File: src/rtl/uart_fifo_pkg.sv
// Shared constants for the UART fifo write-side blocks: default byte width,
// arbiter state encodings and an index-width helper.
package uart_fifo_pkg;

  localparam int DATA_WIDTH_DEF = 8;

  localparam logic [0:0] ST_IDLE  = 1'b0;
  localparam logic [0:0] ST_GRANT = 1'b1;

  // Index width for n entries; never narrower than one bit.
  function automatic int idxWidth(input int n);
    return (n > 1) ? $clog2(n) : 1;
  endfunction

endpackage

File: src/rtl/rr_pick.sv
// Combinational round-robin picker: finds the first set request after 'last',
// wrapping modulo NUM_REQ.
module rr_pick
  import uart_fifo_pkg::*;
#(
  parameter int NUM_REQ = 2,
  parameter int IDX_W   = idxWidth(NUM_REQ)
) (
  input  logic [NUM_REQ-1:0] req,
  input  logic [IDX_W-1:0]   last,
  output logic               found,
  output logic [IDX_W-1:0]   winner
);

  logic [IDX_W-1:0] idx;

  // Scan from the farthest offset down so the nearest index after 'last' wins.
  always_comb begin
    found  = |req;
    winner = '0;
    idx    = '0;
    for (int off = NUM_REQ; off >= 1; off--) begin
      idx = IDX_W'((int'(last) + off) % NUM_REQ);
      if (req[idx]) begin
        winner = idx;
      end
    end
  end

endmodule

File: src/rtl/fifo_wr_arbiter.sv
// Round-robin, packet-locking arbiter sharing one fifo write port among
// NUM_REQ byte producers; a grant lasts until the owner's last byte or MAX_BURST beats.
module fifo_wr_arbiter
  import uart_fifo_pkg::*;
#(
  parameter int  NUM_REQ    = 2,
  parameter int  DATA_WIDTH = DATA_WIDTH_DEF,
  parameter int  MAX_BURST  = 16,
  localparam int GID_W      = idxWidth(NUM_REQ)
) (
  input  logic                          clk,
  input  logic                          reset,
  input  logic [NUM_REQ-1:0]            req_valid,
  input  logic [NUM_REQ-1:0]            req_last,
  input  logic [NUM_REQ*DATA_WIDTH-1:0] req_data,
  output logic [NUM_REQ-1:0]            req_ready,
  input  logic                          fifo_full,
  output logic                          fifo_wr_en,
  output logic [DATA_WIDTH-1:0]         fifo_wdata,
  output logic [GID_W-1:0]              grant_id,
  output logic                          busy
);

  localparam int CNT_W = $clog2(MAX_BURST + 1);
  localparam logic [CNT_W-1:0] BURST_END = CNT_W'(MAX_BURST - 1);

  logic [0:0]            state_q, state_d;
  logic [GID_W-1:0]      grantId_q, grantId_d;
  logic [GID_W-1:0]      lastGnt_q, lastGnt_d;
  logic [CNT_W-1:0]      beatCnt_q, beatCnt_d;

  logic                  pickFound;
  logic [GID_W-1:0]      pickIdx;
  logic [DATA_WIDTH-1:0] lane [NUM_REQ];
  logic                  ownerValid;
  logic                  ownerLast;
  logic                  releaseGrant;

  for (genvar i = 0; i < NUM_REQ; i++) begin : g_lane
    assign lane[i] = req_data[i*DATA_WIDTH +: DATA_WIDTH];
  end

  rr_pick #(
    .NUM_REQ (NUM_REQ),
    .IDX_W   (GID_W)
  ) u_pick (
    .req    (req_valid),
    .last   (lastGnt_q),
    .found  (pickFound),
    .winner (pickIdx)
  );

  assign ownerValid   = req_valid[grantId_q];
  assign ownerLast    = req_last[grantId_q];
  assign busy         = (state_q == ST_GRANT);
  assign grant_id     = grantId_q;
  assign fifo_wr_en   = busy & ownerValid & ~fifo_full;
  assign fifo_wdata   = fifo_wr_en ? lane[grantId_q] : '0;
  assign releaseGrant = fifo_wr_en & (ownerLast | (beatCnt_q == BURST_END));

  // Only the owner sees ready, and only while the fifo has room.
  always_comb begin
    req_ready = '0;
    if (busy) begin
      req_ready[grantId_q] = ~fifo_full;
    end
  end

  always_comb begin
    state_d   = state_q;
    grantId_d = grantId_q;
    lastGnt_d = lastGnt_q;
    beatCnt_d = beatCnt_q;
    if (state_q == ST_IDLE) begin
      if (pickFound) begin
        grantId_d = pickIdx;
        state_d   = ST_GRANT;
      end
    end else if (fifo_wr_en) begin
      if (releaseGrant) begin
        state_d   = ST_IDLE;
        beatCnt_d = '0;
        lastGnt_d = grantId_q;
      end else begin
        beatCnt_d = beatCnt_q + CNT_W'(1);
      end
    end
  end

  // lastGnt resets to the top index so requester 0 wins the first grant.
  always_ff @(posedge clk or posedge reset) begin
    if (reset) begin
      state_q   <= ST_IDLE;
      grantId_q <= '0;
      lastGnt_q <= GID_W'(NUM_REQ - 1);
      beatCnt_q <= '0;
    end else begin
      state_q   <= state_d;
      grantId_q <= grantId_d;
      lastGnt_q <= lastGnt_d;
      beatCnt_q <= beatCnt_d;
    end
  end

endmodule

File: config.mk
export PLATFORM = asap7
export DESIGN_NAME = fifo_wr_arbiter
export DESIGN_NICKNAME = d
export VERILOG_FILES = /design/src/rtl/uart_fifo_pkg.sv /design/src/rtl/rr_pick.sv /design/src/rtl/fifo_wr_arbiter.sv
export SDC_FILE = /design/constraint.sdc
export NUM_CORES = 1
export LEC_CHECK = 0
export BUFFER_PORTS_ARGS = -buffer_cell BUFx2_ASAP7_75t_R
export CAP_MARGIN = 20
export CORE_ASPECT_RATIO = 1.2
export CORE_MARGIN = 1.5
export CORE_UTILIZATION = 50
export CORNER = BC
export CTS_BUF_LIST = BUFx8_ASAP7_75t_R
export DETAILED_ROUTE_END_ITERATION = 8
export PLACE_DENSITY = 0.84
export SYNTH_ARGS = -nofsm -noshare
export SYNTH_HDL_FRONTEND = slang
export SYNTH_SLANG_ARGS = --single-unit
export TNS_END_PERCENT = 100
File: constraint.sdc
# times in ps, capacitances in fF
create_clock -name clk -period 300 [get_ports clk]
set_input_delay 60 -clock clk [delete_from_list [all_inputs] [get_ports clk]]
set_output_delay 60 -clock clk [all_outputs]
set_load 10 [all_outputs]
==> results.py, run 1 <==
metrics = {
    "placement": {
        "placedInstanceArea_um2": 13.6,
        "gp_congestion": 0.519,
        "place_inst": 159,
        "numPortBuffers": 35,
        "hpwl_um": 204,
    },
    "status": {
        "status": "finished clean",
    },
    "global_routing": {
        "grt_pass1_vias": 891,
        "track_usage_pct": 5.41,
        "grt_pass1_wl_um": 375,
        "gr-total-overflow": 0,
        "grt_max_degree": 15,
    },
    "yosys": {
        "syn_inst": 86,
        "yosysSeqAreaShare_pct": 30.5,
        "synthesis.area_um2": 9.96,
        "syn_area_per_cell_um2": 0.116,
        "ys.warnings.count": 1,
        "ys_ff_latch": 8,
        "ys_types": 23,
    },
    "setup_path": {
        "r2r_start": "grant_id",
        "cp.required_ps": 240,
        "reg2regPathDepth": 4,
        "cp-end-kind": "output pin",
        "worstPathArrival_ps": 223,
        "startpoint": "grant_id",
        "critical_path_class": "register to output pin",
        "worstPathMaxFanout": 14,
        "cp-start-kind": "register",
    },
    "layout": {
        "instances_no_fill": 162,
        "nFillCells": 111,
        "regArea_um2": 3.03,
        "area_growth_pct": 42.2,
        "multi_input_area_um2": 6.09,
        "final_util_pct": 76.2,
        "nNetsFinal": 153,
        "antenna_cells": 0,
        "design_area_um2": 14.2,
        "drive_gt1_share_pct": 53.1,
    },
    "pwr": {
        "power.density_nw_per_um2": 26200,
        "clkPwrFrac_pct": 16.1,
        "leakage_nw": 7.65,
        "cellInternalPower_uw": 199,
        "p_comb_share_pct": 61.5,
        "vdd_ir_drop_max_uv": 5670,
        "pwr-share-seq_pct": 22.4,
        "p_switching_uw": 172,
        "switching_share_pct": 46.3,
    },
    "sta": {
        "whs_ps": 37.8,
        "setup_viol": 0,
        "hold_viol": 0,
        "maxSlewHeadroom_pct": 84.0,
        "fin_crit_sh_pct": 94.4,
        "drv_slew": 0,
        "skew_ps": 0.492,
        "tns_ps": 0,
        "worst_pin_slew_ps": 51.3,
        "period_minus_slack_ps": 283,
        "rsz0062_at_grt": "no",
        "max_freq_mhz": 3530,
    },
    "routing": {
        "ant_nets": 0,
        "drc": 0,
        "highest_layer": "M5",
        "routedWlPerCell_um": 1.46,
        "m3_length_um": 109,
        "drtPass1Iterations": 3,
        "viasPerCell": 5.50,
        "vias": 891,
        "m4WireLength_um": 18,
        "drt-m2-wl_um": 70,
        "wirelength_um": 237,
        "first_iter_violations": 35,
    },
    "floorplan": {
        "fp-row-count": 17,
        "die_area_um2": 55.8,
        "core_um2": 18.6,
        "die_y_um": 7.89,
        "start_util_pct": 53.6,
        "die_x_um": 7.07,
        "io_pins": 36,
    },
    "cts": {
        "clock_sinks": 8,
        "cts_root_buf": "BUFx8",
        "ctsHoldBuffers": 0,
        "cts_made_buffers": 3,
        "clk_latency_ps": 31,
        "clk_pin_slew_ps": 7,
        "clk_path_buf_depth": 2,
        "cts_tree": "built",
        "htreeDepth": 1,
    },
    "worst_hold_path": {
        "hp-class": "primary input to asynchronous set/reset pin",
    },
    "run": {
        "cap_violations": 0,
    },
}
[metal layers]
metal / vias to the layer above / GRT usage (%)
M7: - / 0
M6: 0 / 0
M5: 0 / 3.97
M4: 31 / 3.16
M3: 55 / 10.9
M2: 444 / 8.73
M1: 361 / -
[power groups by stage]
stage,Clock [mW],Sequential (mW),Combinational (mW)
after CTS,0.0596,0.0826,0.227
after global routing,0.0615,0.0842,0.236
after global placement,0,0.0828,0.225
after floorplan,0,0.0789,0.196
final,0.0595,0.0831,0.228
after detailed placement,0,0.0833,0.226
[cells in the mapped netlist, drive strengths merged]
cell type   n  area (um2)
TIEHI       1      0.0437
NOR2        6       0.525
OR3         3       0.277
AOI211      2       0.350
OAI21       1       0.117
AO21        9       0.787
AOI21       2       0.233
NAND2       4       0.350
AO221       1       0.146
AO32        2       0.233
OA21        4       0.408
OA211       1       0.117
AND3        3       0.262
AND2       20        1.75
OR2         1      0.0875
OAI22       1       0.146
INV        10       0.437
AOI22       1       0.146
BUF         5       0.408
OR4         1       0.102
DFFASRHQN   8        3.03
[state kept, by name, summed over array words and instances (netlist names)]
register,flops
lastGnt_q,1
beatCnt_q,5
busy,1
grant_id,1
[final timing paths]
check                                 to  slack, ps
max                        fifo_wdata[1]         17
min                                 busy         38
max reg2reg                 beatCnt_q[2]        126
min reg2reg                 beatCnt_q[4]         38
max in group asynchronous      lastGnt_q        236
min in group clk            beatCnt_q[4]         38
[what timing repair did]
item                       CTS  global route
gates resized for setup      0             1
setup buffers                0             0
setup endpoints to repair    0             8
[metrics by stage]
step,setup slack (ps),total power [mW]
after global routing,10.6,0.382
after detailed placement,32.1,0.310
after CTS,4.60,0.370
final,16.9,0.371
after floorplan,65.9,0.275
after global placement,35.0,0.308
[layout by cell type, fill, tap and decap left out]
cell	instances
OR2x2	1
OA211x2	1
OR4x1	1
AOI21x1	2
AND2x2	20
AO32x1	2
BUFx8	3
NAND2x1	4
INVx1	10
AO21x1	9
AOI211x1	2
DFFASRHQNx1	8
OA21x2	4
AND3x1	3
OR3x1	2
OAI21x1	1
NOR2x1	5
AO221x1	1
BUFx3	2
OR3x2	1
AOI22x1	1
OAI22x1	1
TIEHIx1	8
NOR2x2	1
BUFx2	35
[critical path, stage by stage (launching register included)]
cell and delay (ps):
DFFASRHQNx1 59, AND2x2 26, AOI21x1 25, NOR2x2 29
AND2x2 24, BUFx2 25
[final cells by class]
cell class	count	share of cell area, %
repair buffers	37	19.3
multi-input cells	62	43.0
tie cells	8	2.47
inverters	10	3.09
flip-flops and latches	8	21.4
clock buffers	3	3.71
well taps	34	7.00
[logic make-up (layout without fill, tap and decap cells)]
logic type / Yosys count / after routing / synth area share, %
flops: 8 / 8 / 30.5
simple gates: 38 / 38 / 33.7
buf+inv: 15 / 50 / 8.49
other cells: 1 / 8 / 0.439
compound gates: 24 / 24 / 26.9
Note: power is estimated with default switching activity, not from simulation.
==> run 2: changes to the inputs <==
- ABC_AREA: default -> 1
- PLACE_DENSITY: 0.84 -> 0.82
- SLEW_MARGIN: default -> 5
==> results.py, run 2 <==
metrics = {
    "cts": {
        "cts_root_buf": "BUFx8",
        "postCtsSetupBuffers": 0,
        "ctsHoldBuffers": 0,
        "clk_latency_ps": 31,
        "clk_path_buf_depth": 2,
        "post_cts_resized": 0,
        "clock_sinks": 8,
        "cts_tree": "built",
        "cts_made_buffers": 3,
        "htreeDepth": 1,
        "clk_pin_slew_ps": 7,
    },
    "global_routing": {
        "grt_max_degree": 16,
        "grt_pass1_wl_um": 372,
        "gr-total-overflow": 0,
        "grt_pass1_vias": 867,
        "track_usage_pct": 4.77,
    },
    "setup_path": {
        "r2r_setup_slack_ps": 104,
        "critical_path_class": "register to output pin",
        "reg2reg_to": "busy",
        "cp-start-kind": "register",
        "cp-end-kind": "output pin",
        "worstPathArrival_ps": 223,
        "worstPathMaxFanout": 13,
        "cp.required_ps": 240,
        "r2r_start": "grant_id",
        "reg2regPathDepth": 6,
    },
    "sta": {
        "max_freq_mhz": 3540,
        "drv_slew": 0,
        "maxSlewHeadroom_pct": 76.4,
        "hold_viol": 0,
        "worst_pin_slew_ps": 75.7,
        "rsz0062_at_grt": "no",
        "skew_ps": 0.525,
        "fin_crit_sh_pct": 94.2,
        "whs_ps": 38.1,
        "tns_ps": 0,
        "setup_viol": 0,
        "period_minus_slack_ps": 283,
        "finalWorstSetupSlack_ps": 17.4,
    },
    "layout": {
        "nFillCells": 128,
        "largest_reg_flops": 5,
        "regArea_um2": 3.03,
        "final_util_pct": 70.0,
        "antenna_cells": 0,
        "multi_input_area_um2": 7.19,
        "drive_gt1_share_pct": 45.8,
        "final_common_cell": "BUFx2",
        "nNetsFinal": 167,
        "top_register": "beatCnt_q",
        "final_cell_mix": "BUFx2, AND2x2, INVx1",
        "area_growth_pct": 35.1,
    },
    "yosys": {
        "yosysSeqAreaShare_pct": 26.1,
        "synth_commonest_cells": "AND2x2, INVx1, AO21x1",
        "synth_top_area_share_pct": 26.1,
        "syn_inst": 100,
        "synth_top_cell_by_area": "DFFASRHQNx1",
        "async_flop_share_pct": 100,
        "syn_area_per_cell_um2": 0.116,
        "ys.warnings.count": 1,
        "synth-main-ff-cell": "DFFASRHQNx1",
        "ys_ff_latch": 8,
        "ys_types": 18,
        "netlist_top_cells_area": "DFFASRHQNx1, AND2x2, AOI21x1, AO21x1, NAND2x1",
        "yosysMostFrequentCell": "AND2x2",
        "synthesis.area_um2": 11.6,
    },
    "worst_hold_path": {
        "hp-class": "primary input to asynchronous set/reset pin",
    },
    "routing": {
        "ant_nets": 0,
        "drc": 0,
        "drt-m2-wl_um": 97,
        "viasPerCell": 4.93,
        "first_iter_violations": 5,
        "routedWlPerCell_um": 1.28,
        "drtPass1Iterations": 2,
        "wirelength_um": 230,
        "vias": 888,
        "m3_length_um": 97,
        "m4WireLength_um": 24,
    },
    "floorplan": {
        "core_um2": 22.4,
        "die_x_um": 7.40,
        "io_pins": 36,
        "die_area_um2": 61.3,
        "start_util_pct": 51.8,
        "die_y_um": 8.28,
        "fp-row-count": 19,
    },
    "placement": {
        "gp_congestion": 0.472,
        "hpwl_um": 209,
        "pre_cts_ws_ps": 51.4,
        "numPortBuffers": 35,
    },
    "status": {
        "status": "finished clean",
    },
    "run": {
        "cap_violations": 0,
    },
    "pwr": {
        "vdd_ir_drop_max_uv": 10400,
        "leakage_nw": 8.51,
        "power.density_nw_per_um2": 27600,
    },
}
[run 2: worst max-delay path by stage]
stage / startpoint / to / slack (ps) / cells past startpoint
finish: grant_id / fifo_wdata[5] / 17 / 5
CTS: grant_id / fifo_wdata[5] / 18 / 5
global route: grant_id / fifo_wdata[5] / 10 / 5
detailed placement: grant_id / fifo_wdata[5] / 51 / 5
global placement: grant_id / fifo_wdata[5] / 53 / 5
floorplan: busy / fifo_wdata[0] / 81 / 5
[run 2: final cells by class]
cell class | instances | area share (%)
clock buffers | 3 | 3.34
inverters | 18 | 5.48
multi-input cells | 69 | 45.8
flip-flops and latches | 8 | 19.3
well taps | 38 | 7.06
tie cells | 8 | 2.23
repair buffers | 36 | 16.8
[run 2: critical path, stage by stage (launching register included)]
cell	delay, ps
DFFASRHQNx1	70
BUFx3	31
NAND3x1	18
NAND2x2	21
AND2x2	22
BUFx2	25
[run 2: through the flow]
step | cell area, um2 | std cells | power, mW
5_1_grt | 15.7 | 180 | 0.448
3_3_place_gp | 15.2 | 177 | 0.373
4_1_cts | 15.7 | 180 | 0.436
6_report | 15.7 | 180 | 0.433
3_5_place_dp | 15.2 | 177 | 0.376
2_1_floorplan | 11.9 | 107 | 0.349
[run 2: layer usage]
layer / GRT usage [%] / vias to the layer above / part of all wire, %
M1: - / 382 / -
M2: 10.6 / 443 / 42
M3: 8.81 / 51 / 42
M4: 2.06 / 12 / 10
M5: 1.92 / 0 / 4.3
M6: 0 / 0 / 0
M7: 0 / - / 0
[run 2: kinds of logic (layout without fill, tap and decap cells)]
logic type             after synthesis  after routing  share of synthesized area (%)
other                                1              8                          0.376
flip-flops                           8              8                           26.1
buffers and inverters               22             57                           11.7
AO/OA/AOI/OAI                       25             25                           22.6
AND/OR/NAND/NOR                     44             44                           39.3
[run 2: power breakdown]
group	internal (mW)	switching (mW)
sequential	0.0639	0.0273
clock	0.0450	0.0141
combinational	0.0986	0.184
